==> src/rtl/shifter_pkg.sv <==
// rtl/shifter_pkg.sv - shared FSM encodings and shift-direction constants for the sequential shifter
package shifter_pkg;

  localparam logic [1:0] ST_IDLE  = 2'd0;
  localparam logic [1:0] ST_SHIFT = 2'd1;
  localparam logic [1:0] ST_DONE  = 2'd2;

  localparam logic DIR_LEFT  = 1'b0;
  localparam logic DIR_RIGHT = 1'b1;

  typedef struct packed {
    logic dir;
    logic arith;
  } mode_t;

endpackage

==> src/rtl/bit32_seq_shifter_if.sv <==
// rtl/bit32_seq_shifter_if.sv - request/result bundle between a requester and the sequential shifter
interface bit32_seq_shifter_if #(
  parameter int WIDTH   = 32,
  parameter int SHAMT_W = 5
);
  logic               start;
  logic               dir;
  logic               arith;
  logic [WIDTH-1:0]   data_in;
  logic [SHAMT_W-1:0] shamt;
  logic               busy;
  logic               done;
  logic [WIDTH-1:0]   result;

  modport master (
    output start, dir, arith, data_in, shamt,
    input  busy, done, result
  );

  modport slave (
    input  start, dir, arith, data_in, shamt,
    output busy, done, result
  );
endinterface

==> src/rtl/bit32_shift_left_01.sv <==
// rtl/bit32_shift_left_01.sv - one-bit left step: per-bit 2:1 mux, zero enters at bit 0
module bit32_shift_left_01 #(
  parameter int WIDTH = 32
) (
  input  logic [WIDTH-1:0] din,
  input  logic             en,
  output logic [WIDTH-1:0] dout
);

  assign dout[0] = en ? 1'b0 : din[0];

  for (genvar i = 1; i < WIDTH; i++) begin : g_mux
    assign dout[i] = en ? din[i-1] : din[i];
  end

endmodule

==> src/rtl/bit32_seq_shifter.sv <==
// rtl/bit32_seq_shifter.sv - sequential shifter, one bit position per clock, IDLE/SHIFT/DONE control
module bit32_seq_shifter
  import shifter_pkg::*;
#(
  parameter int WIDTH   = 32,
  parameter int SHAMT_W = 5
) (
  input logic                clk,
  input logic                rst,
  bit32_seq_shifter_if.slave bus
);

  logic [1:0]         state;
  logic [SHAMT_W-1:0] cnt;
  mode_t              mode_q;
  logic [WIDTH-1:0]   work;
  logic [WIDTH-1:0]   left_step;
  logic [WIDTH-1:0]   right_step;
  logic [WIDTH-1:0]   step;
  logic               fill;

  bit32_shift_left_01 #(.WIDTH(WIDTH)) u_left (
    .din  (work),
    .en   (mode_q.dir == DIR_LEFT),
    .dout (left_step)
  );

  // Arithmetic right replicates the current MSB; logical right brings in zero.
  assign fill       = mode_q.arith & work[WIDTH-1];
  assign right_step = {fill, work[WIDTH-1:1]};
  assign step       = (mode_q.dir == DIR_RIGHT) ? right_step : left_step;

  always_ff @(posedge clk or posedge rst) begin
    if (rst) begin
      state  <= ST_IDLE;
      cnt    <= '0;
      mode_q <= '0;
      work   <= '0;
    end else begin
      case (state)
        ST_SHIFT: begin
          work <= step;
          cnt  <= cnt - 1'b1;
          if (cnt == SHAMT_W'(1)) begin
            state <= ST_DONE;
          end
        end
        default: begin
          // IDLE and DONE both accept, so back-to-back requests need no idle gap.
          if (bus.start) begin
            work         <= bus.data_in;
            cnt          <= bus.shamt;
            mode_q.dir   <= bus.dir;
            mode_q.arith <= bus.arith;
            state        <= (bus.shamt == '0) ? ST_DONE : ST_SHIFT;
          end else begin
            state <= ST_IDLE;
          end
        end
      endcase
    end
  end

  assign bus.busy   = (state == ST_SHIFT);
  assign bus.done   = (state == ST_DONE);
  assign bus.result = work;

endmodule

==> src/flat_wrapper.sv <==
// flat-port wrapper written by rule: the top's interface ports become plain ports
module bit32_seq_shifter_flat import shifter_pkg::*;
#(
  parameter int WIDTH   = 32,
  parameter int SHAMT_W = 5
)
  (clk, rst, bus_start, bus_dir, bus_arith, bus_data_in, bus_shamt, bus_busy, bus_done, bus_result);
  bit32_seq_shifter_if #(.WIDTH(WIDTH), .SHAMT_W(SHAMT_W)) bus_i ();
  input logic clk;
  input logic rst;
  input wire logic [$bits(bus_i.start)-1:0] bus_start;
  input wire logic [$bits(bus_i.dir)-1:0] bus_dir;
  input wire logic [$bits(bus_i.arith)-1:0] bus_arith;
  input wire logic [$bits(bus_i.data_in)-1:0] bus_data_in;
  input wire logic [$bits(bus_i.shamt)-1:0] bus_shamt;
  output wire logic [$bits(bus_i.busy)-1:0] bus_busy;
  output wire logic [$bits(bus_i.done)-1:0] bus_done;
  output wire logic [$bits(bus_i.result)-1:0] bus_result;
  assign bus_i.start = bus_start;
  assign bus_i.dir = bus_dir;
  assign bus_i.arith = bus_arith;
  assign bus_i.data_in = bus_data_in;
  assign bus_i.shamt = bus_shamt;
  assign bus_busy = bus_i.busy;
  assign bus_done = bus_i.done;
  assign bus_result = bus_i.result;
  bit32_seq_shifter #(.WIDTH(WIDTH), .SHAMT_W(SHAMT_W)) u_core (.clk(clk), .rst(rst), .bus(bus_i));
endmodule
==> config.mk <==
export PLATFORM = ihp-sg13g2
export DESIGN_NAME = bit32_seq_shifter_flat
export DESIGN_NICKNAME = d
export VERILOG_FILES = /design/src/rtl/shifter_pkg.sv /design/src/rtl/bit32_seq_shifter_if.sv /design/src/rtl/bit32_shift_left_01.sv /design/src/rtl/bit32_seq_shifter.sv /design/src/flat_wrapper.sv
export SDC_FILE = /design/constraint.sdc
export NUM_CORES = 1
export LEC_CHECK = 0
export ABC_AREA = 1
export BUFFER_PORTS_ARGS = -buffer_cell sg13g2_buf_2
export CAP_MARGIN = 20
export CORE_ASPECT_RATIO = 0.6
export CORE_MARGIN = 20
export CORE_UTILIZATION = 35
export CTS_BUF_LIST = sg13g2_buf_16
export CTS_CLUSTER_SIZE = 4
export DETAILED_ROUTE_END_ITERATION = 7
export SYNTH_ARGS = -nofsm -noshare
export SYNTH_HDL_FRONTEND = slang
export SYNTH_SLANG_ARGS = --single-unit
==> constraint.sdc <==
create_clock -name clk -period 1.25 [get_ports clk]
set_input_delay 0.3125 -clock clk [delete_from_list [all_inputs] [get_ports clk]]
set_output_delay 0.3125 -clock clk [all_outputs]
set_load 0.01 [all_outputs]
# ---- Yosys cells after proc, flatten, opt, wreduce, memory -nomap -nowiden
# Cells that the tools add are included.
dict set report totals {
  ff_bits 41
  in_bits 42
  out_inout_bits 34
  word_cells 24
}
dict set report classes {
  add_sub_neg 1
  n_eq_ne 4
  mux 9
  bitwise 2
  n_reduce_logical 3
}
# cell count
set op_table {}
lappend op_table {{two-way mux 32 bit} 3}
lappend op_table {{two-way mux 5 bit} 2}
lappend op_table {{two-way mux 2 bit} 4}
lappend op_table {{equality test 5 x 1 -> 1 bit (second input constant)} 1}
lappend op_table {{zero test 5 bit} 1}
lappend op_table {{subtractor 5 x 1 -> 5 bit (second input constant)} 1}
lappend op_table {{equality test 2 x 1 -> 1 bit (second input constant)} 1}
lappend op_table {{equality test 2 bit (second input constant)} 1}
lappend op_table {{!= test 2 x 1 -> 1 bit (second input constant)} 1}
lappend op_table {{AND reduction 2 bit} 1}
lappend op_table {{nonzero test 2 bit} 1}
lappend op_table {{AND 1 bit} 1}
lappend op_table {{NOT 1 bit} 1}

# ---- Depth between registers and ports, before layout
# Gate-level depths: netlist of the first run.
dict set report logic_depth {
  word_depth 4
  mapped_depth 7
}

# ---- Modules after synthesis
# A second synthesis of the first run with hierarchy kept.
dict set report hier_totals {
  hier_cells 419
  hier_area_um2 5630.8
}
# mod instances cells_each area_per_inst_um2 seq_area_each_um2
set by_module_without_submodules {}
lappend by_module_without_submodules {bit32_seq_shifter 1 317 4442.3 2008.5}
lappend by_module_without_submodules {bit32_shift_left_01 1 102 1188.4 0.0}

# ---- Worst setup path after synthesis of the first run
# OpenSTA, ideal clock, no wires.
dict set report synth_timing {
  path_kind {input port to flip-flop}
  start {input bus_start}
  end {register u_core.work[20] (netlist: u_core.bus.result[20])}
  setup_ns 0.127
  t_arrival_ns 0.689
  required_ns 1.123
  path_slack_ns 0.434
  stages 5
  n_path_buf 2
  cell_sequence {inv_2 buf_4 buf_4 o21ai_1 a22oi_1}
}
dict set report synth_via {
  elab_chain_len 1
}
# element line_no
set synth_rtl {}
lappend synth_rtl {{start: declaration} flat_wrapper.sv:11} ;# input wire logic [$bits(bus_i.start)-1:0] bus_start;
lappend synth_rtl {{nonzero test 2 bit (no line)} --}
lappend synth_rtl {{end signal: assignment} bit32_seq_shifter.sv:42} ;# work <= step;
lappend synth_rtl {{end signal: assignment} bit32_seq_shifter.sv:51} ;# work <= bus.data_in;
lappend synth_rtl {{end: declaration} bit32_seq_shifter.sv:16} ;# logic [WIDTH-1:0] work;
# No other way between the ends.
# A chain may end at the register's enable or synchronous reset.

# ---- Worst setup path after layout of the first run
dict set report layout_timing {
  start {register u_core.state[0]}
  end {output bus_busy}
}
dict set report layout_via {
  elab_chain_len 1
}
# element line_no
set layout_rtl {}
lappend layout_rtl {{start: declaration} bit32_seq_shifter.sv:13} ;# logic [1:0] state;
lappend layout_rtl {{start signal: assignment} bit32_seq_shifter.sv:55} ;# state <= (bus.shamt == '0) ? ST_DONE : ST_SHIFT;
lappend layout_rtl {{equality test 2 x 1 -> 1 bit} bit32_seq_shifter.sv:64} ;# assign bus.busy = (state == ST_SHIFT);
lappend layout_rtl {{end: declaration} flat_wrapper.sv:16} ;# output wire logic [$bits(bus_i.busy)-1:0] bus_busy;
# No other way between the ends.

==> results of run 1 <==
-- cell usage in the layout, fill, tap and decap left out --
cell / netlist / routed
buf_2: 9 / 80
nand2_1: 78 / 78
inv_1: 39 / 46
dfrbpq_1: 41 / 41
nand3_1: 36 / 36
buf_1: 1 / 36
o21ai_1: 33 / 33
a22oi_1: 29 / 29
nor2_1: 17 / 17
buf_16: 0 / 9
a21oi_1: 6 / 6
inv_2: 3 / 3
nand2b_1: 3 / 3
nand2_2: 2 / 2
nor2_2: 2 / 2
nor2b_1: 2 / 2
buf_8: 3 / 2
mux2_1: 1 / 1
nor3_2: 1 / 1
nand3b_1: 1 / 1
xnor2_1: 1 / 1
-- final cells by class --
cell class / instances / area share [%]
clock buffer: 9 / 7.34
clock inverter: 7 / 0.685
sequential: 41 / 36.1
timing repair buffer: 118 / 18.6
multi-input combinational: 212 / 33.0
inverter: 42 / 4.21
-- report_power, final --
group,internal (uW),switching (uW),total [uW]
registers,2790,241,3030
logic,1170,1690,2850
clock network,1060,457,1520
total,5020,2390,7410
-- logic make-up after synthesis --
family | after synthesis | share of synthesized area (%)
buf+inv | 63 | 11.7
compound gates | 68 | 15.4
mux | 1 | 0.417
flops | 41 | 46.1
simple gates | 142 | 26.0
xor+xnor | 1 | 0.333
-- critical path: stages, from the launching register on --
cell      delay [ns]
dfrbpq_1        0.20
inv_2           0.04
nor2_2          0.08
buf_2           0.14
buf_2           0.11
-- worst paths after layout --
kind	from	endpoint
max reg2reg	u_core.mode_q[1]	u_core.bus.result[29]
min	u_core.cnt[1]	u_core.cnt[1]
max	u_core.state[0]	bus_busy
min in group asynchronous	rst	u_core.bus.result[28]
min reg2reg	u_core.cnt[1]	u_core.cnt[1]
max in group asynchronous	rst	u_core.mode_q[0]
-- per-stage QoR --
step           cells  power, uW  setup slack [ns]  util, %  hold slack, ns
5_1_grt          429       7900             0.119     46.6           0.322
2_1_floorplan    316       5000            0.0153        -           0.285
3_5_place_dp     413       5900             0.195     42.8           0.300
6_report         429       7410             0.208     46.6           0.309
4_1_cts          429       7460             0.182     46.6           0.308
3_3_place_gp     413       5850             0.217     42.8           0.295
-- flip-flops by register name, indices dropped and copies added (netlist names) --
name	cells
u_core.bus.result	32
u_core.cnt	5
u_core.mode_q	2
u_core.state	2
-- metal layers --
metal | GRT usage, % | part of all wire [%] | vias to the layer above
Metal5 | 0 | 0 | -
Metal4 | 0 | 1.5 | 0
Metal2 | 13.3 | 45 | 1051
Metal3 | 11.8 | 53 | 32
Metal1 | - | - | 1291
==> metrics.log, run 1 <==
INFO  metric outcome = finished clean
INFO  metric metal2Wirelength = between 4000 and 5000 um
INFO  metric synth.distinct_cells = 21
INFO  metric cts.repair.resized = 0
INFO  metric worstSetupEndpointType = output port
INFO  metric netlist.area_leader.share = a little under half
INFO  metric type_of_the_setup_path_with_the_least_slack = reg2out
INFO  metric vias = 2374
INFO  metric synth.most_common_cell = nand2_1
INFO  metric antenna_violating_nets_post_route = 0
INFO  metric dieHeight = 126 um
INFO  metric remaining_routing_drc_violations = 0
INFO  metric maximum_number_of_buffers_from_clock_root_to_sink = 2
INFO  metric cap_viol_max_count = 0
INFO  metric fill_cells = 776
INFO  metric postLayoutCellArea = roughly 5600 sq um
INFO  metric max_slew.worst_pin.slew = roughly 0.23 ns
INFO  metric synthesis.instances = 316
INFO  metric final_net_count = between 400 and 500
INFO  metric antenna_cells_inserted = 0
INFO  metric numCtsBuffers = 9
INFO  metric period_needed = 1.04 ns
INFO  metric tritoncts_num_sinks = 41
INFO  metric startpoint_type = flip-flop
INFO  metric worst_ep_required_time = 0.94 ns
INFO  metric rsz0062_at_grt = false
INFO  metric ys_ff_latch = 41
INFO  metric timing.setup.tns = 0 ns
INFO  metric core_area = 11900 sq um
INFO  metric drt-pass1-iter-count = 4
INFO  metric worst-r2r-setup-slack = 0.23 ns
INFO  metric grt.total_usage = 6.25%
INFO  metric worst_setup_hold_path_clk_slew = 0.02 ns
INFO  metric drt-initial-drc-count = approximately 110
INFO  metric ioPinCount = 76
INFO  metric cp_data_arrival_time = 0.73 ns
INFO  metric timing.final.max_slew_violations = 0
INFO  metric synthToLayoutAreaGrowth = 27.7%
INFO  metric wl_per_cell = 24.4 um
INFO  metric postRouteWirelength = roughly 10000 um
INFO  metric timing.clock.skew = 0.00591 ns
INFO  metric mappedNetlistArea = 4350 sq um
INFO  metric dominantRegCellSynth = dfrbpq_1
INFO  metric die_width = 184 um
INFO  metric r2r.worst_path.cells = 6
INFO  metric syn-mean-instance-area = 13.8 sq um
INFO  metric tritoncts = built
INFO  metric fanout_violations = 0
INFO  metric initial_antenna_violation_count = 0
INFO  metric area_taken_by_multi_input_logic_gates = ~1800 sq um
INFO  metric grt_pass1_vias = 2613
INFO  metric drive_above_1_share = roughly 23%
INFO  metric detailed_placement_wirelength_estimate = 8470 um
INFO  metric hold_path_class = reg2reg
INFO  metric vdd.ir_drop.worst = 14.5 mV
INFO  metric global_route.overflow_total = 0
INFO  metric synth-seq-area-share = 46.1%
INFO  metric cts.repair_timing.setup_buffer_count = 0
INFO  metric synthesis.yosys.warnings = 1
INFO  metric die_footprint = 23300 sq um
INFO  metric synth.area.top_cells = dfrbpq_1 46%, nand2_1 13%, nand3_1 7.5%
INFO  metric number_of_placement_rows = 22
INFO  metric final.period_utilization = between 80% and 90%
INFO  metric post_drt_via_cell_ratio = 5.53
INFO  metric max-slew-margin-rel = between 90% and 100%
INFO  metric htreeDepth = 3
INFO  metric initial_core_util = a little over a third
INFO  metric nWellTaps = 0
INFO  metric post_cts_hold_buffer_count = 0
INFO  metric synth_largest_area_cell = dfrbpq_1
INFO  metric gp_routability_congestion = 0.519
INFO  metric grt_start_max_net_pins = 9
INFO  metric port_buffers = 75
INFO  metric worst_skew_pair.late_latency = 0.16 ns
INFO  metric ctsRootBufferMaster = buf_16
INFO  metric cell_count_of_the_worst_hold_path = 2
INFO  metric power_per_standard_cell_area = 1330 nW/um^2
INFO  metric metal4RoutedLength = 154 um
INFO  metric achievable-frequency = 0.960 GHz
INFO  metric timing.final.hold_violations = 0
INFO  metric seq_area = between 2000 and 2500 sq um
INFO  metric static-leakage-power = 0.423 uW
INFO  metric synth_common_cells = 78 x nand2_1, 41 x dfrbpq_1, 39 x inv_1
INFO  metric detailed_place.area = just over 5000 sq um
INFO  metric metal3RoutedLength = 5580 um
INFO  metric grt_first_pass_wirelength = between 15000 and 20000 um
INFO  metric crit_fanout = 7
INFO  metric syn-num-nets = 358
INFO  metric setup_viol = 0
Power figures use the tool's default switching activity.
==> run 2, diff against run 1 <==
==> constraint.sdc (replaced) <==
create_clock -name clk -period 1 [get_ports clk]
set_input_delay 0.25 -clock clk [delete_from_list [all_inputs] [get_ports clk]]
set_output_delay 0.25 -clock clk [all_outputs]
set_load 0.01 [all_outputs]
==> metrics.log, run 2 (synthesized netlist as in run 1, its figures left out) <==
INFO  metric timing.setup.tns = 0 ns
INFO  metric crit_fanout = 8
INFO  metric worst-r2r-setup-slack = 0.07 ns
INFO  metric achievable-frequency = 1.05 GHz
INFO  metric final_net_count = 468
INFO  metric ioPinCount = 76
INFO  metric grt_first_pass_wirelength = 16800 um
INFO  metric timing.rr.end = u_core.bus.result[14]
INFO  metric timing.clock.skew = 0.00588 ns
INFO  metric r2r.worst_path.cells = 6
INFO  metric total_power = 9430 uW
INFO  metric timing.critical_path.to = bus_busy
INFO  metric outcome = finished clean
INFO  metric antenna_violating_nets_post_route = 0
INFO  metric vdd.ir_drop.worst = 26.4 mV
INFO  metric final.period_utilization = 94.9%
INFO  metric tritoncts = built
INFO  metric postRouteWirelength = 10900 um
INFO  metric initial_antenna_violation_count = 0
INFO  metric pre_cts_slack = 0.0397 ns
INFO  metric static-leakage-power = 0.428 uW
INFO  metric die_footprint = 23300 sq um
INFO  metric post_cts_hold_buffer_count = 0
INFO  metric grt_start_max_net_pins = 9
INFO  metric grt.total_usage = under 10%
INFO  metric cts.repair_timing.setup_buffer_count = 0
INFO  metric antenna_cells_inserted = 0
INFO  metric timing.final.max_slew_violations = 0
INFO  metric post_drt_via_cell_ratio = roughly 5.5
INFO  metric core_area = 11900 sq um
INFO  metric drt-initial-drc-count = 119
INFO  metric ctsRootBufferMaster = buf_16
INFO  metric worstSetupEndpointType = output port
INFO  metric dieHeight = 126 um
INFO  metric htreeDepth = 3
INFO  metric die_width = 184 um
INFO  metric max-slew-margin-rel = 90.5%
INFO  metric remaining_routing_drc_violations = 0
INFO  metric cap_viol_max_count = 0
INFO  metric metal4RoutedLength = 106 um
INFO  metric worst_setup_hold_path_clk_slew = around 0.02 ns
INFO  metric metal3RoutedLength = 5740 um
INFO  metric tritoncts_num_sinks = 41
INFO  metric grt_pass1_vias = approximately 2700
INFO  metric critical_path.reg2reg.startpoint = u_core.state[0]
INFO  metric gp_routability_congestion = 0.518
INFO  metric cp_data_arrival_time = about 0.70 ns
INFO  metric postLayoutCellArea = 5630 sq um
INFO  metric synthToLayoutAreaGrowth = 29.3%
INFO  metric final.setup.worst_slack = roughly 0.051 ns
INFO  metric hold-worst-slack = ~0.27 ns
INFO  metric fanout_violations = 0
INFO  metric drive_above_1_share = approximately a quarter
INFO  metric nWellTaps = 0
INFO  metric initial_core_util = a little over a third
INFO  metric final_cell_mix = 90 x buf_2, 78 x nand2_1, 45 x inv_1
INFO  metric numCtsBuffers = 9
INFO  metric power_per_standard_cell_area = about 1700 nW/um^2
INFO  metric rsz0062_at_grt = true
INFO  metric timing.final.hold_violations = 0
INFO  metric cell_count_of_the_worst_hold_path = 3
INFO  metric layout_commonest_cell = buf_2
INFO  metric detailed_place.area = just over 5000 sq um
INFO  metric worst_skew_pair.late_latency = 0.16 ns
INFO  metric wl_per_cell = 25.3 um
INFO  metric type_of_the_setup_path_with_the_least_slack = reg2out
INFO  metric vias = 2357
INFO  metric worst_hold_startpoint = bus_shamt[0]
INFO  metric port_buffers = 75
INFO  metric period_needed = 0.949 ns
INFO  metric setup.worst_path.start = u_core.state[0]
INFO  metric setup_viol = 0
INFO  metric startpoint_type = flip-flop
INFO  metric global_route.overflow_total = 0
INFO  metric largest_register_ffs = 32
INFO  metric number_of_placement_rows = 22
INFO  metric drt-pass1-iter-count = 4
INFO  metric hold_path_class = in2reg
INFO  metric detailed_placement_wirelength_estimate = 8790 um
INFO  metric metal2Wirelength = 5060 um
INFO  metric maximum_number_of_buffers_from_clock_root_to_sink = 2
INFO  metric max_slew.worst_pin.slew = 0.239 ns
INFO  metric worst_ep_required_time = around 0.75 ns
## run 2: worst max-delay path: stages, from the launching register on
cell	delay [ns]
dfrbpq_1	0.20
inv_2	0.04
nor2_2	0.07
buf_4	0.13
buf_2	0.09
## run 2: worst min path at each step
| stage | end |
|---|---|
| 3_3_place_gp | u_core.bus.result[0] |
| 5_1_grt | u_core.cnt[0] |
| 4_1_cts | u_core.cnt[0] |
| 2_1_floorplan | u_core.cnt[1] |
| 3_5_place_dp | u_core.bus.result[0] |
| 6_report | u_core.cnt[0] |
## run 2: report_power, final
group | total (uW) | switching, uW | internal [uW]
Clock | 1890 | 566 | 1330
Sequential | 3790 | 302 | 3490
Combinational | 3740 | 2190 | 1550
## run 2: through the flow
stage / instances / utilization (%)
finish: 431 / 47.2
global route: 431 / 47.2
CTS: 431 / 47.1
detailed placement: 415 / 43.4
global placement: 414 / 43.3
floorplan: 316 / -
## run 2: what timing repair did
| action | 4_1_cts | 5_1_grt |
|---|---|---|
| resized for setup | 0 | 2 |
| hold endpoints to repair | 0 | 0 |
| endpoints found under the setup margin | 0 | 3 |
## run 2: per-layer routing
metal   global-route usage [%]  share of wire [%]  vias up
Metal1                       -                  -     1296
Metal2                    13.8                 46     1039
Metal3                    12.3                 53       22
Metal4                       0               0.97        0
Metal5                       0                  0        -
## run 2: area by class of cell
type                       instances  area (sq um)
timing repair buffer             120          1100
clock buffer                       9           408
inverter                          42           236
sequential                        41          2010
fill                             740          6310
multi-input combinational        212          1840
clock inverter                     7          38.1
==> run 3, diff against run 2 <==
--- a/config.mk
+++ b/config.mk
@@ -10,10 +10,12 @@
 export CAP_MARGIN = 20
 export CORE_ASPECT_RATIO = 0.6
 export CORE_MARGIN = 20
-export CORE_UTILIZATION = 35
+export CORE_UTILIZATION = 45
 export CTS_BUF_LIST = sg13g2_buf_16
 export CTS_CLUSTER_SIZE = 4
 export DETAILED_ROUTE_END_ITERATION = 7
+export GPL_TIMING_DRIVEN = 0
+export PLACE_DENSITY = 0.71
 export SYNTH_ARGS = -nofsm -noshare
 export SYNTH_HDL_FRONTEND = slang
 export SYNTH_SLANG_ARGS = --single-unit
==> metrics.log, run 3 (synthesized netlist as in run 1, its figures left out) <==
INFO  metric timing.clock.skew = 0.00352 ns
INFO  metric largest_register_ffs = 32
INFO  metric final.setup.worst_slack = around 0.033 ns
INFO  metric dieHeight = ~120 um
INFO  metric power_per_standard_cell_area = 1680 nW/um^2
INFO  metric static-leakage-power = 0.247 uW
INFO  metric vias = 2429
INFO  metric tritoncts_num_sinks = 41
INFO  metric final.period_utilization = 96.7%
INFO  metric grt_start_max_net_pins = 9
INFO  metric timing.rr.end = u_core.bus.result[6]
INFO  metric hold-worst-slack = 0.272 ns
INFO  metric metal2Wirelength = 5130 um
INFO  metric fanout_violations = 0
INFO  metric tritoncts = built
INFO  metric crit_fanout = 8
INFO  metric antenna_violating_nets_post_route = 0
INFO  metric worst_ep_required_time = 1.04 ns
INFO  metric postRouteWirelength = ~11000 um
INFO  metric final_cell_mix = 91 x buf_2, 78 x nand2_1, 45 x inv_1
INFO  metric timing.final.hold_violations = 0
INFO  metric grt.total_usage = 7.71%
INFO  metric cap_viol_max_count = 0
INFO  metric worstSetupEndpointType = flip-flop
INFO  metric drt-pass1-iter-count = 4
INFO  metric post_drt_via_cell_ratio = 5.58
INFO  metric grt_first_pass_wirelength = 16900 um
INFO  metric p_switching = roughly 3100 uW
INFO  metric setup_viol = 0
INFO  metric global_route.overflow_total = 0
INFO  metric die_footprint = 19400 sq um
INFO  metric antenna_cells_inserted = 0
INFO  metric combinationalPowerShare = 42.1%
INFO  metric metal4RoutedLength = 179 um
INFO  metric port_buffers = 75
INFO  metric initial_core_util = 47.8%
INFO  metric nWellTaps = 0
INFO  metric power.clock.fraction = 19.3%
INFO  metric worst_setup_hold_path_clk_slew = around 0.02 ns
INFO  metric worst_skew_pair.late_latency = between 0.15 and 0.2 ns
INFO  metric max_slew.worst_pin.slew = 0.252 ns
INFO  metric detailed_placement_wirelength_estimate = 8650 um
INFO  metric ioPinCount = 76
INFO  metric achievable-frequency = 1.03 GHz
INFO  metric max-slew-margin-rel = between 80 and 90%
INFO  metric hold_path_class = in2reg
INFO  metric intPower = 6660 uW
INFO  metric outcome = finished clean
INFO  metric setup.worst_path.start = u_core.state[0]
INFO  metric timing.critical_path.to = u_core.bus.result[6]
INFO  metric post_cts_hold_buffer_count = 0
INFO  metric ctsRootBufferMaster = buf_16
INFO  metric critical_path.reg2reg.startpoint = u_core.state[0]
INFO  metric switching_share = 31.6%
INFO  metric drive_above_1_share = 29.9%
INFO  metric drt-initial-drc-count = 107
INFO  metric core_area = 9100 sq um
INFO  metric type_of_the_setup_path_with_the_least_slack = reg2reg
INFO  metric fill_cells = 501
INFO  metric r2r.worst_path.cells = 8
INFO  metric grt_pass1_vias = 2640
INFO  metric numCtsBuffers = 9
INFO  metric initial_antenna_violation_count = 0
INFO  metric power_frac_seq = 38.5%
INFO  metric maximum_number_of_buffers_from_clock_root_to_sink = 2
INFO  metric metal3RoutedLength = 5660 um
INFO  metric vdd.ir_drop.worst = ~20 mV
INFO  metric synthToLayoutAreaGrowth = 33.5%
INFO  metric die_width = approximately 170 um
INFO  metric wl_per_cell = 25.2 um
INFO  metric remaining_routing_drc_violations = 0
INFO  metric timing.final.max_slew_violations = 0
INFO  metric layout_commonest_cell = buf_2
INFO  metric pre_cts_slack = -0.351 ns
INFO  metric period_needed = 0.967 ns
INFO  metric final_net_count = 472
INFO  metric number_of_placement_rows = 19
INFO  metric startpoint_type = flip-flop
INFO  metric worst-r2r-setup-slack = around 0.033 ns
INFO  metric htreeDepth = 3
INFO  metric cp_data_arrival_time = 1.00 ns
INFO  metric gp_routability_congestion = 0.528
-- run 3: cell types whose count changed in the layout (fill, tap and decap cells not counted) --
cell / change
buf_1: -10
buf_4: +7
buf_8: +6
buf_2: +1
dfrbpq_1: -1
dfrbpq_2: +1
-- run 3: cell type report --
type                       instances  area [sq um]  area share [%]
inverter                          42           236            4.06
sequential                        41          2010            34.6
multi-input combinational        212          1840            31.6
timing repair buffer             103          1010            17.3
buffer                            21           276            4.75
clock buffer                       9           408            7.02
clock inverter                     7          38.1           0.656
-- run 3: power groups by stage --
stage | combinational (uW) | clock, uW | sequential [uW]
6_report | 4100 | 1890 | 3760
3_5_place_dp | 3840 | 0 | 3760
3_3_place_gp | 3640 | 0 | 3740
5_1_grt | 4580 | 1970 | 3820
2_1_floorplan | 2380 | 0 | 3860
4_1_cts | 3970 | 1910 | 3760
-- run 3: worst min path at each step --
stage                                     from                    to  slack [ns]  cells after the start
final                                  bus_dir      u_core.mode_q[1]        0.27                      3
after global routing                   bus_dir      u_core.mode_q[1]        0.28                      3
after CTS                              bus_dir      u_core.mode_q[1]        0.27                      3
after detailed placement         u_core.cnt[1]         u_core.cnt[1]        0.31                      2
after global placement    u_core.bus.result[0]  u_core.bus.result[0]        0.29                      2
after floorplan                  u_core.cnt[1]         u_core.cnt[1]        0.29                      2
-- run 3: through the flow --
| step | cells | cell area [sq um] | utilization [%] | total power (uW) | TNS, ns |
|---|---|---|---|---|---|
| after CTS | 434 | 5740 | 63.1 | 9640 | 0 |
| final | 435 | 5810 | 63.9 | 9750 | 0 |
| after global routing | 435 | 5810 | 63.9 | 10400 | -0.00145 |
| after floorplan | 316 | 4360 | - | 6250 | 0 |
| after global placement | 391 | 5040 | 55.3 | 7380 | -1.24 |
| after detailed placement | 418 | 5230 | 57.5 | 7600 | -7.93 |
-- run 3: critical path: stages, from the launching register on --
cell	delay, ns
dfrbpq_2	0.19
inv_2	0.03
nor2_2	0.04
nor2_1	0.06
buf_4	0.10
buf_4	0.11
buf_4	0.10
buf_4	0.11
a22oi_1	0.08
-- run 3: what timing repair did --
action / CTS / global route
pin swaps: 1 / 4
setup buffers: 0 / 1
gates resized for setup: 17 / 14
setup endpoints to repair: 28 / 33
-- run 3: metal layers --
metal	track usage (%)	part of all wire [%]
Metal2	16.7	47
Metal4	0	1.6
Metal3	14.3	52
Metal5	0	0
